$ cat config.mk
export PLATFORM = asap7
export DESIGN_NAME = int_request_ctrl
export DESIGN_NICKNAME = d
export VERILOG_FILES = /design/src/rtl/mips_irq_pkg.sv /design/src/rtl/irq_debounce.sv /design/src/rtl/int_request_ctrl.sv
export SDC_FILE = /design/constraint.sdc
export NUM_CORES = 1
export LEC_CHECK = 0
export BUFFER_PORTS_ARGS = -buffer_cell BUFx2_ASAP7_75t_R
export CAP_MARGIN = 15
export CORE_ASPECT_RATIO = 1.2
export CORE_MARGIN = 2
export CORE_UTILIZATION = 35
export CORNER = BC
export DETAILED_ROUTE_END_ITERATION = 8
export HOLD_SLACK_MARGIN = 15.0
export PLACE_DENSITY = 0.52
export SYNTH_ARGS = -nofsm -noshare
export SYNTH_HDL_FRONTEND = slang
export SYNTH_SLANG_ARGS = --single-unit
$ cat constraint.sdc
# times in ps, capacitances in fF
create_clock -name clk -period 207 [get_ports clk]
set_clock_uncertainty 5 [all_clocks]
set_input_delay 0 -clock clk [delete_from_list [all_inputs] [get_ports clk]]
set_output_delay 0 -clock clk [all_outputs]
set_load 0.5 [all_outputs]
$ cat src/rtl/mips_irq_pkg.sv
// mips_irq_pkg: shared constants for the interrupt request controller
package mips_irq_pkg;
  localparam int NUM_IRQ = 3;
  localparam int IRQ_L1 = 0;
  localparam int IRQ_L2 = 1;
  localparam int IRQ_L3 = 2;
  localparam int DEB_CYCLES_DEF = 16;
endpackage

$ cat src/rtl/irq_debounce.sv
// irq_debounce: key synchronizer, debouncer and rise-pulse detector for one level
module irq_debounce #(
  parameter int DEB_CYCLES = 16
) (
  input  logic clk,
  input  logic clr,
  input  logic key,
  output logic rise
);
  localparam int CW = $clog2(DEB_CYCLES + 1);
  logic s1, s2, v1, v2, deb, armed, flip;
  logic [CW-1:0] cnt;
  assign flip = (s2 != deb) && (cnt == CW'(DEB_CYCLES - 1));
  // armed only after a genuine low is seen, so a key held through reset needs a re-press
  always_ff @(posedge clk)
    if (clr) {s1, s2, v1, v2, deb, armed, cnt, rise} <= '0;
    else begin
      s1 <= key;
      s2 <= s1;
      v1 <= 1'b1;
      v2 <= v1;
      armed <= armed | (v2 & ~s2);
      cnt <= (s2 != deb && !flip) ? cnt + 1'b1 : '0;
      deb <= deb ^ flip;
      rise <= flip & s2 & armed;
    end
endmodule

$ cat src/rtl/int_request_ctrl.sv
// int_request_ctrl: debounced key interrupts with pending latch, priority masking and lost-request counters
module int_request_ctrl
  import mips_irq_pkg::*;
#(
  parameter int DEB_CYCLES = DEB_CYCLES_DEF,
  parameter int CNT_W = 8
) (
  input  logic                     clk,
  input  logic                     clr,
  input  logic [NUM_IRQ-1:0]       key_in,
  input  logic [NUM_IRQ-1:0]       running,
  output logic [NUM_IRQ-1:0]       irq,
  output logic [NUM_IRQ-1:0]       pending,
  output logic [NUM_IRQ*CNT_W-1:0] lost_cnt
);
  logic [NUM_IRQ-1:0] rise, run_q, run_rise;
  assign run_rise = running & ~run_q;
  for (genvar i = 0; i < NUM_IRQ; i++) begin : g_lvl
    logic [CNT_W-1:0] lost;
    irq_debounce #(.DEB_CYCLES(DEB_CYCLES)) u_deb (
      .clk (clk),
      .clr (clr),
      .key (key_in[i]),
      .rise(rise[i])
    );
    always_ff @(posedge clk)
      if (clr) lost <= '0;
      else if (rise[i] && pending[i] && !run_rise[i] && lost != '1) lost <= lost + 1'b1;
    assign lost_cnt[i*CNT_W +: CNT_W] = lost;
  end
  // a new request wins over a simultaneous acknowledge
  always_ff @(posedge clk)
    if (clr) begin
      pending <= '0;
      run_q <= '0;
    end else begin
      pending <= rise | (pending & ~run_rise);
      run_q <= running;
    end
  always_comb begin
    irq = '0;
    irq[IRQ_L3] = pending[IRQ_L3];
    irq[IRQ_L2] = pending[IRQ_L2] & ~running[IRQ_L3];
    irq[IRQ_L1] = pending[IRQ_L1] & ~running[IRQ_L2] & ~running[IRQ_L3];
  end
endmodule

[Yosys cells after proc, flatten, opt, wreduce, memory -nomap -nowiden]
Index checks and enable logic that the tools add are counted.
Word-level totals
  register bits: 62
  output and inout port bits: 30
Operators by class
  add/subtract/negate cells: 6
  eq/ne operators: 9
  multiplexer cells: 1
  bitwise operators: 31
  reductions and logical operators: 24
Operators by type and width (count)
  $add 8x1->8 const B: 3
  $ne 8x8->1 const B: 3
  $add 5x1->5 const B: 3
  $eq 5x4->1 const B: 3
  $logic_and 1x1->1: 15
  $and 1x1->1: 12
  $not 1->1: 8
  $and 3x3->3: 2
  $logic_not 1->1: 6
  $not 3->3: 2
  $reduce_or 2->1: 3
  $ne 1x1->1: 3
  $or 1x1->1: 3
  $or 3x3->3: 1
  $xor 1x1->1: 3
  $mux 1: 1

[Logic depth before layout (Yosys ltp)]
Gate-level depths: netlist of the first run.
  depth after elaboration: 6
  mapped depth: 5

[Modules after synthesis]
From an unflattened synthesis of the first run, not the netlist that was laid out.
Unflattened totals
  cell total of the unflattened synthesis: 289
  area, all modules: 39.570 um^2
By module, submodules not included
  int_request_ctrl: times used 1, cells each 172, area each 20.893 um^2, sequential area each 8.748 um^2
  irq_debounce: times used 3, cells each 39, area each 6.226 um^2, sequential area each 3.499 um^2

[Least setup slack after synthesis of the first run]
No wires, ideal clock.
  path kind: register to register
  start point: register g_lvl[2].lost[1]
  end point: register g_lvl[2].lost[6]
  arrival time: 151.5 ps
  required time: 186.8 ps
  path slack: 35.3 ps
  stages on the path, launching flop included: 5
  path buffers: 0
  path through: DFFHQNx1 > OR4x2 > OR4x1 > NAND2x1 > AND3x2
Between the ends
  longest elaborated chain between the ends: 2
  elaborated cells on any way between the ends: 3
Ends and longest elaborated chain
  start, declared: line int_request_ctrl.sv:19  | logic [CNT_W-1:0] lost;
  start signal, assigned: line int_request_ctrl.sv:28  | else if (rise[i] && pending[i] && !run_rise[i] && lost != '1) lost <= lost + 1'b1;
  parallel branches: the longest is 2 deep, another holds $add 8x1->8
Several ways; the timed one is not identified.
A chain may end at the register's enable or synchronous reset.

[Worst setup path in the final report of the first run]
  start point: register g_lvl[2].lost[0]
  end point: register g_lvl[2].lost[6]
Same word-level chain as after synthesis.

==> results by group, run 1 <==
CTS
  – Later-pin clock latency in the skew report: 45 ps
  – Root Driver: BUFx4
  – CTS tree: built
  – CTS H-Tree Depth: 3
  – Buffer depth of the longest clock path: 2
  – Postcts setup bufs: 0
  – Sink Count: 62
  – Worst-path clk slew: 15 ps
  – Cts hold-fix bufs: 36
  – CTS buffer count: 9
  – Post-cts resize count: 0

Worst setup path
  – Worst R2R Path Depth: 4
  – CP max FO: 5
  – Start of the worst register-to-register path: g_lvl[2].lost[0]
  – RR Endpoint: g_lvl[2].lost[6]
  – Crit Path Class: reg -> reg
  – CP Launch Type: flip-flop
  – Arr. time, crit path: 204 ps
  – Critical Path RT: 240 ps
  – Worst reg2reg setup slack: 36 ps
  – Setup crit end kind: flip-flop

Synthesis
  – Post-synthesis cell count: 266
  – Synth top area share: 0.487
  – Mapped cell area: 37.1 um2
  – Seq/Total Area, Yosys: 0.487
  – Synth top area cells: DFFHQNx1, AND3x1, AOI211x1, INVx1, NOR2x1
  – Mean Syn Cell Area: 0.140 um2
  – Yosys Warn Count: 1
  – Synth Register Bits: 62
  – Synth unique cells: 28
  – Top cell type by total area after synthesis: DFFHQNx1
  – Net Count, Synth: 274

Power and ir drop
  – Leakage power: 26.9 nW
  – Maximum VDD drop: 4.65 mV
  – Pwr Density: 18,400 nW/um2

STA
  – Slew Limit Fails: 0
  – Final setup fails: 0
  – Worst-margin pin slew: 72.4 ps
  – Tmin final: 171 ps
  – Final period util: 0.826
  – Slew Limit Headroom: 0.774
  – Count of final hold-check violations: 0
  – RSZ-0062 raised after global routing: false
  – Final TNS setup: 0 ps
  – F_max: 5.85 GHz

Floorplan
  – I/O Pins: 38
  – Die width: 13.4 um
  – Initial Utilization: 0.359
  – Die extent in y: 15.3 um
  – Site row count: 41
  – Die area: 205 um2
  – Core ar.: 103 um2

Min path
  – HP Class: in -> reg
  – Min-delay src: key_in[2]
  – Hold Crit Endpoint: g_lvl[2].u_deb.s1
  – Hold Path Depth: 7

Final layout
  – Share of cells above drive strength 1: 0.387
  – Most common cell after layout, fill and taps aside: BUFx2
  – ANT cells: 0
  – Finished layout cell area: 46.2 um2
  – Nets: 354
  – Commonest cells after routing, fill and taps aside: BUFx2, DFFHQNx1, INVx1, AND3x1, NOR2x1
  – Layout area overhead: 24.5%

Placed design
  – RD Place Congestion: 0.524
  – Post-DP HPWL: 441 um
  – Placed cell areas: 41.9 um2
  – Number of buffers added on ports: 37

Route
  – Total Wirelength: 656 um
  – Routed vias: 2,459
  – Detail Route Antenna Nets: 0
  – DRC Markers: 0
  – Detailed Routing Iterations Pass 1: 2
  – Routed vias/inst: 5.71
  – WL/cell: 1.52 um
  – Initial DRC count: 50

GRT
  – Global-route wire length before repair: 1.11 mm
  – Vias in the first global route: 2,431
  – GRT overflow: 0
  – Largest net degree at the start of global routing: 37
  – GRT Util Overall: 0.0418

Job
  – Total of max-cap violations: 0

Run status
  – Status: completed
## registers in the layout (all words and copies together) (netlist names)
signal and cells:
g_lvl.u_deb.deb 3, pending 3, run_q 3, g_lvl.u_deb.s2 3
g_lvl.u_deb.armed 3, g_lvl.u_deb.cnt 15, g_lvl.lost 24, g_lvl.u_deb.s1 3
g_lvl.u_deb.rise 3, g_lvl.u_deb.v2 1, g_lvl.u_deb.v1 1
## per-stage QoR
step                      total power, W  setup WS [ps]  std cells  utilization  hold WS, ps
after global routing            0.000873           32.5        431        0.447         19.5
after global placement          0.000504           34.7        381        0.406         8.86
final                           0.000850           35.9        431        0.447         20.4
after CTS                       0.000856           36.0        431        0.447         18.4
after floorplan                 0.000496           35.3        266            -        -2.85
after detailed placement        0.000504           32.9        381        0.406         8.94
## routing by layer
layer	global-route usage	vias up	routed length [um]
M1	-	1054	-
M2	0.0875	1282	270
M3	0.0755	93	296
M4	0.0227	30	60
M5	0.0209	0	28
M6	0	0	0
M7	0	-	0
## final cells by class
type	instances	area, um2
fillers	538	57.2
inverters	39	1.71
clock buffers	14	1.65
repair buffers	77	5.67
well taps	82	2.39
multi-input cells	157	16.7
flip-flops and latches	62	18.1
## cells by family after synthesis
logic type	synth area share
xor gates and xnor gates	0.0393
DFF	0.487
AOI/OAI and AO/OA	0.172
and+or+nand+nor	0.240
buffers and inverters	0.0625
## worst max-delay path, cell delays in order (launching register included)
cell,delay [ps]
DFFHQNx1,49
OR4x2,41
OR4x1,36
NAND2x1,11
AND3x2,21
## power by group
| part | switching, W | internal [W] | total [W] |
|---|---|---|---|
| combinational | 0.0000189 | 0.0000229 | 0.0000417 |
| clock | 0.000155 | 0.000192 | 0.000347 |
| sequential | 0.00000472 | 0.000456 | 0.000461 |
## cells in the mapped netlist
master	count
DFFHQNx1	62
INVx1	39
AND3x1	22
NOR2x1	19
AO21x1	14
AND2x2	13
OR4x1	11
AOI211x1	10
NAND2x1	9
OA211x2	7
OA21x2	7
OR3x1	7
AOI21x1	6
BUFx2	6
OAI21x1	6
XOR2x2	6
OR2x2	5
AND5x1	3
AND4x1	2
AO211x2	2
BUFx3	2
XNOR2x2	2
AND3x2	1
NAND3x1	1
NOR3x1	1
OR4x2	1
OR5x1	1
XNOR2x1	1
## worst max path at each step
stage                                   to  slack, ps              from
after floorplan           g_lvl[2].lost[6]         35  g_lvl[2].lost[1]
after CTS                 g_lvl[2].lost[6]         36  g_lvl[2].lost[0]
after global routing      g_lvl[2].lost[6]         33  g_lvl[2].lost[0]
after global placement    g_lvl[2].lost[6]         35  g_lvl[2].lost[0]
after detailed placement  g_lvl[2].lost[6]         33  g_lvl[2].lost[0]
final                     g_lvl[2].lost[6]         36  g_lvl[2].lost[0]
(Power assumes the default switching activity.)
==> run 2, diff against run 1 <==
Settings changed: ABC_AREA from default to 1, PLACE_DENSITY 0.52 to 0.53.
Clock period 207 ps to 151 ps, I/O delays scaled along.
==> run 2 against run 1 <==
Against the previous run:
- fmax increased by 17%
- critical path depth increased by 1
- sequential cell count is the same
- synthesized cell count up 24%
- final cell count is 26% higher
- count of clock-buffer cells in the layout decreased by 2
- first-iteration DRC count down 8.0%
- register-to-register slack lost 31 ps
- via count increased by 15%
- sequential power grew 37%
- sequential share of layout area down 6.7 points
- worst hold slack worse by 1.2 ps
- critical path type unchanged
- largest cell class is now multi-input gates
- highest routed layer unchanged
==> results by group, run 2 <==
Synthesis
  – Synth top area share: 0.421 (was 0.487)
  – Post-synthesis cell count: 331 (was 266)
  – Synth unique cells: 24 (was 28)
  – Top cell type by total area after synthesis: DFFHQNx1 (unchanged)
  – Seq/Total Area, Yosys: 0.421 (was 0.487)
  – Mapped cell area: 42.9 um2 (was 37.1 um2)
  – Mean Syn Cell Area: 0.130 um2 (was 0.140 um2)
  – Synth top cells by count: DFFHQNx1, INVx1, NOR2x1 (was DFFHQNx1, INVx1, AND3x1)
  – Async S/R FF share, synth: 0 (unchanged)
  – Main synth FF type: DFFHQNx1 (unchanged)
  – Yosys Warn Count: 1 (unchanged)
  – Synth Register Bits: 62 (unchanged)
  – Count leader, synth: DFFHQNx1 (unchanged)
  – Net Count, Synth: 339 (was 274)
  – Synth top area cells: DFFHQNx1, NOR2x1, AOI21x1, OAI21x1, INVx1 (was DFFHQNx1, AND3x1, AOI211x1, INVx1, NOR2x1)

Worst setup path
  – Arr. time, crit path: 176 ps (was 204 ps)
  – Worst reg2reg setup slack: 5 ps (was 36 ps)
  – Crit Path Class: reg -> reg (unchanged)
  – CP max FO: 7 (was 5)
  – Setup crit end kind: flip-flop (unchanged)
  – Critical Path RT: 181 ps (was 240 ps)
  – CP Launch Type: flip-flop (unchanged)

Final layout
  – # fillers: 631 (was 538)
  – Multi-input combinational cell area: 22.0 um2 (was 16.7 um2)
  – Nets: 460 (was 354)
  – Commonest cells after routing, fill and taps aside: BUFx2, DFFHQNx1, INVx1, NOR2x1, BUFx3 (was BUFx2, DFFHQNx1, INVx1, AND3x1, NOR2x1)
  – Max reg flops: 24 (unchanged)
  – Largest register by flop count: g_lvl.lost (unchanged)
  – Final non-filler cell total: 544 (was 431)
  – Share of cells above drive strength 1: 0.414 (was 0.387)
  – Most common cell after layout, fill and taps aside: BUFx2 (unchanged)
  – Layout area overhead: 30.0% (was 24.5%)
  – Register Area: 18.1 um2 (unchanged)
  – ANT cells: 0 (unchanged)
  – Regs by FF count: g_lvl.lost (24), g_lvl.u_deb.cnt (15) (unchanged)
  – Fin util: 0.468 (was 0.447)

Power and ir drop
  – Sequential share of power: 0.550 (was 0.542)
  – Switching share of power: 0.233 (was 0.211)
  – Maximum VDD drop: 5.83 mV (was 4.65 mV)
  – Switching power: 0.000267 W (was 0.000179 W)
  – Comb pwr share: 0.058 (was 0.049)
  – Leakage power: 36.1 nW (was 26.9 nW)
  – Clock power frac: 0.392 (was 0.409)
  – Total power draw: 0.00115 W (was 0.000850 W)
  – Pwr Density: 20,500 nW/um2 (was 18,400 nW/um2)
  – Pint: 0.000879 W (was 0.000671 W)

CTS
  – CTS H-Tree Depth: 3 (unchanged)
  – Worst-path clk slew: 15 ps (about the same)
  – Buffer depth of the longest clock path: 2 (unchanged)
  – Later-pin clock latency in the skew report: 46 ps (was 45 ps)
  – Sink Count: 62 (unchanged)
  – CTS buffer count: 9 (unchanged)
  – CTS tree: built (unchanged)
  – Root Driver: BUFx4 (unchanged)
  – Post-cts resize count: 0 (unchanged)

Route
  – Routed vias: 2,832 (was 2,459)
  – Detailed Routing Iterations Pass 1: 4 (was 2)
  – Total Wirelength: 740 um (was 656 um)
  – Routed vias/inst: 5.21 (was 5.71)
  – DRC Markers: 0 (unchanged)
  – Initial DRC count: 46 (was 50)
  – Detail Route Antenna Nets: 0 (unchanged)
  – WL/cell: 1.36 um (was 1.52 um)

STA
  – Fin worst setup slack: 4.55 ps (was 35.9 ps)
  – F_max: 6.83 GHz (was 5.85 GHz)
  – Slew Limit Fails: 0 (unchanged)
  – Count of final hold-check violations: 0 (unchanged)
  – Worst-margin pin slew: 52.9 ps (was 72.4 ps)
  – Final TNS setup: 0 ps (unchanged)
  – Tmin final: 146 ps (was 171 ps)
  – Final period util: 0.970 (was 0.826)
  – Slew Limit Headroom: 0.835 (was 0.774)
  – RSZ-0062 raised after global routing: true (was false)
  – Final setup fails: 0 (unchanged)

Placed design
  – DP Cell Count: 486 (was 381)
  – Number of buffers added on ports: 37 (unchanged)
  – Post-DP HPWL: 557 um (was 441 um)
  – RD Place Congestion: 0.532 (was 0.524)
  – Pre-CTS setup slack: -1.90 ps (was 32.9 ps)

Floorplan
  – I/O Pins: 38 (unchanged)
  – Initial Utilization: 0.360 (was 0.359)
  – Die area: 228 um2 (was 205 um2)
  – Die width: 14.1 um (was 13.4 um)
  – Core ar.: 119 um2 (was 103 um2)
  – Site row count: 44 (was 41)
  – Die extent in y: 16.1 um (was 15.3 um)

Min path
  – HP Class: in -> reg (unchanged)

GRT
  – GRT overflow: 0 (unchanged)
  – Largest net degree at the start of global routing: 26 (was 37)
  – GRT Util Overall: 0.0422 (was 0.0418)
  – Vias in the first global route: 2,824 (was 2,431)
  – Global-route wire length before repair: 1.25 mm (was 1.11 mm)

Run status
  – Status: completed (unchanged)

Job
  – Total of max-cap violations: 0 (unchanged)
[run 2: worst paths after layout]
kind,from,end,depth (start not counted)
setup / recovery,g_lvl[2].lost[0],g_lvl[2].lost[5],5
hold / removal,key_in[2],g_lvl[2].u_deb.s1,7
setup reg to reg,g_lvl[2].lost[0],g_lvl[2].lost[5],5
hold reg to reg,g_lvl[1].u_deb.s1,g_lvl[1].u_deb.s2,1
[run 2: logic make-up (layout without fill, tap and decap cells)]
logic type,Yosys count,count (layout),synth area share
AND/OR/NAND/NOR,129,129,0.288
buffers and inverters,62,187,0.0686
AO/OA/AOI/OAI,65,65,0.174
XOR/XNOR,13,13,0.0486
flip-flops,62,62,0.421
[run 2: stage by stage]
stage	cell area [um2]	hold slack, ps
final	55.8	19.2
after global routing	55.8	18.8
after CTS	55.4	17.4
after detailed placement	51.0	8.87
after global placement	51.0	8.87
after floorplan	43.0	-3.33
[run 2: power groups by stage]
| stage | Combinational [W] | Sequential, W | Clock, W |
|---|---|---|---|
| floorplan | 0.0000362 | 0.000651 | 0 |
| global placement | 0.0000471 | 0.000651 | 0 |
| global route | 0.0000704 | 0.000630 | 0.000473 |
| detailed placement | 0.0000473 | 0.000651 | 0 |
| CTS | 0.0000673 | 0.000630 | 0.000458 |
| finish | 0.0000666 | 0.000630 | 0.000449 |
[run 2: cell type report]
class                           instances  area share
Clock buffer                           12      0.0240
Tap cell                               88      0.0460
Multi-Input combinational cell        207       0.394
Inverter                               56      0.0444
Clock inverter                          3     0.00392
Sequential cell                        62       0.324
Timing Repair Buffer                  116       0.164
[run 2: critical path, cell delays in order (launching register included)]
cell	delay [ps]
DFFHQNx1	47
NOR2x2	15
AND2x4	17
AOI21x1	25
OAI21x1	15
AOI21x1	9
[run 2: what timing repair did]
item / 4_1_cts / 5_1_grt
setup buffers: 0 / 4
hold buffers: 39 / 0
hold endpoints to repair: 60 / 0
setup endpoints to repair: 0 / 7
[run 2: metal layers]
metal | global-route usage | vias up | wire length [um]
M5 | 0.0166 | 0 | 25
M4 | 0.0175 | 30 | 46
M7 | 0 | - | 0
M3 | 0.0772 | 70 | 338
M6 | 0 | 0 | 0
M1 | - | 1265 | -
M2 | 0.0956 | 1467 | 330
==> run 3, diff against run 2 <==
Settings changed: ABC_AREA 1 to default, PLACE_DENSITY 0.53 to 0.54, SLEW_MARGIN from default to 20.
==> run 3 against run 2 <==
Against the previous run:
- the run now ends with setup timing unresolved
- core utilization rose by 2.0 points
- sequential cell count did not move
- global-route usage is 0.17 points higher
- combinational power is 9.9% lower
- fmax decreased by 5.7%
- non-clock buffer count increased by 8
- wire length shrank 6.4%
- critical endpoint is now g_lvl[2].lost[1]
- largest power group unchanged
- highest routed layer unchanged
==> results by group, run 3 (synthesis gave the netlist of run 1 again) <==
Final layout
  – Largest register by flop count: g_lvl.lost (unchanged)
  – Layout area overhead: 35.8% (was 30.0%)
  – Regs by FF count: g_lvl.lost (24), g_lvl.u_deb.cnt (15) (unchanged)
  – Most common cell after layout, fill and taps aside: BUFx2 (unchanged)
  – Nets: 401 (was 460)
  – Multi-input combinational cell area: 16.7 um2 (was 22.0 um2)
  – Max reg flops: 24 (unchanged)
  – Register Area: 18.1 um2 (about the same)
  – Share of cells above drive strength 1: 0.465 (was 0.414)
  – Finished layout cell area: 50.4 um2 (was 55.8 um2)
  – # fillers: 559 (was 631)
  – Commonest cells after routing, fill and taps aside: BUFx2, DFFHQNx1, BUFx3, INVx1, AND3x1 (was BUFx2, DFFHQNx1, INVx1, NOR2x1, BUFx3)
  – Final non-filler cell total: 478 (was 544)
  – ANT cells: 0 (unchanged)

STA
  – Worst hold margin: 20.5 ps (was 19.2 ps)
  – Slew Limit Headroom: 0.761 (was 0.835)
  – RSZ-0062 raised after global routing: true (unchanged)
  – Count of final hold-check violations: 0 (unchanged)
  – Tmin final: 155 ps (was 146 ps)
  – Slew Limit Fails: 0 (unchanged)
  – Final period util: 1.03 (was 0.970)
  – Worst-margin pin slew: 76.4 ps (was 52.9 ps)
  – Fin worst setup slack: -4.33 ps (was 4.55 ps)
  – Final setup fails: 2 (was 0)
  – F_max: 6.44 GHz (was 6.83 GHz)

CTS
  – Sink Count: 62 (unchanged)
  – CTS H-Tree Depth: 3 (unchanged)
  – Root Driver: BUFx4 (unchanged)
  – CTS tree: built (unchanged)
  – CTS buffer count: 9 (unchanged)
  – Worst-path clk slew: 15 ps (about the same)
  – Buffer depth of the longest clock path: 2 (unchanged)
  – Later-pin clock latency in the skew report: 45 ps (was 46 ps)

Route
  – WL/cell: 1.45 um (was 1.36 um)
  – Detailed Routing Iterations Pass 1: 2 (was 4)
  – Detail Route Antenna Nets: 0 (unchanged)
  – Routed vias: 2,598 (was 2,832)
  – Total Wirelength: 693 um (was 740 um)
  – Initial DRC count: 65 (was 46)
  – Routed vias/inst: 5.44 (was 5.21)
  – DRC Markers: 0 (unchanged)

Worst setup path
  – Crit Path Class: reg -> reg (unchanged)
  – Critical-path top delay cell: DFFHQNx1 (unchanged)
  – CP Launch Type: flip-flop (unchanged)
  – Crit-path cells: OR4x2, BUFx6f, OA211x2, XNOR2x1, AND2x2 (was NOR2x2, AND2x4, AOI21x1, OAI21x1, AOI21x1)
  – CP max FO: 3 (was 7)
  – Crit-path leading delay family: simple AND/OR/NAND/NOR gates (was compound AO/OA/AOI/OAI gates)
  – Arr. time, crit path: 193 ps (was 176 ps)
  – Critical Path RT: 188 ps (was 181 ps)
  – Buf+Inv Stages, Crit Path: 1 (was 0)
  – Setup crit end kind: flip-flop (unchanged)
  – Crit path largest cell delay: 41 ps (was 47 ps)

Floorplan
  – Die extent in y: 15.3 um (was 16.1 um)
  – Initial Utilization: 0.359 (was 0.360)
  – Die area: 205 um2 (was 228 um2)
  – Core ar.: 103 um2 (was 119 um2)
  – Site row count: 41 (was 44)
  – Die width: 13.4 um (was 14.1 um)
  – I/O Pins: 38 (unchanged)

Placed design
  – DP Cell Count: 422 (was 486)
  – Placed cell areas: 45.6 um2 (was 51.0 um2)
  – RD Place Congestion: 0.543 (was 0.532)
  – Post-DP HPWL: 494 um (was 557 um)
  – Number of buffers added on ports: 37 (unchanged)

Job
  – Total of max-cap violations: 0 (unchanged)

Power and ir drop
  – Pwr Density: 22,700 nW/um2 (was 20,500 nW/um2)
  – Maximum VDD drop: 5.30 mV (was 5.83 mV)
  – Total power draw: 0.00114 W (was 0.00115 W)
  – Leakage power: 34.0 nW (was 36.1 nW)

GRT
  – GRT Util Overall: 0.0439 (was 0.0422)
  – Global-route wire length before repair: 1.17 mm (was 1.25 mm)
  – Largest net degree at the start of global routing: 37 (was 26)
  – Vias in the first global route: 2,590 (was 2,824)
  – GRT overflow: 0 (unchanged)

Run status
  – Violated checks: setup timing
  – Status: finished with violations (was completed)

Min path
  – HP Class: in -> reg (unchanged)
[run 3: where the power goes]
part / total (W) / internal, W / switching [W]
logic: 0.0000600 / 0.0000330 / 0.0000270
clock network: 0.000451 / 0.000242 / 0.000208
registers: 0.000631 / 0.000625 / 0.00000587
[run 3: layout make-up]
class,instances,area share
clock buffer,14,0.0312
timing repair buffer,124,0.196
sequential,62,0.359
tap,82,0.0474
multi-input combinational,157,0.332
inverter,39,0.0338
[run 3: metal layers]
metal	global-route usage	vias to the layer above	wire [um]
M4	0.0182	23	52
M1	-	1147	-
M5	0.0193	0	19
M3	0.0822	83	321
M2	0.0957	1345	300
M6	0	0	0
M7	0	-	0
[run 3: final timing paths]
| kind | startpoint | end | slack, ps | cells past startpoint |
|---|---|---|---|---|
| worst min register to register | g_lvl[2].u_deb.v1 | g_lvl[2].u_deb.v2 | 28 | 1 |
| worst max register to register | g_lvl[2].lost[2] | g_lvl[2].lost[1] | -4 | 5 |
| worst min-delay path | key_in[0] | g_lvl[0].u_deb.s1 | 21 | 7 |
| worst max-delay path | g_lvl[2].lost[2] | g_lvl[2].lost[1] | -4 | 5 |
[run 3: worst min-delay path, stage by stage]
cell    delay (ps)
BUFx2           10
BUFx2           12
BUFx2           12
BUFx2           12
BUFx2           12
AND2x2          12
BUFx2           12
[run 3: stage by stage]
stage | setup slack, ps | util | TNS (ps)
6_report | -4.33 | 0.487 | -7.62
5_1_grt | -9.12 | 0.487 | -29.9
4_1_cts | -5.24 | 0.484 | -13.8
3_5_place_dp | -9.03 | 0.441 | -42.6
3_3_place_gp | -6.95 | 0.441 | -31.3
2_1_floorplan | -20.0 | - | -75.1
[run 3: what timing repair did]
action                                 CTS  global route
hold buffers                            36             0
gates resized for setup                  1             0
pin swaps                                5             4
setup endpoints to repair                5            11
endpoints found under the hold margin   62             0
setup buffers                            2             4
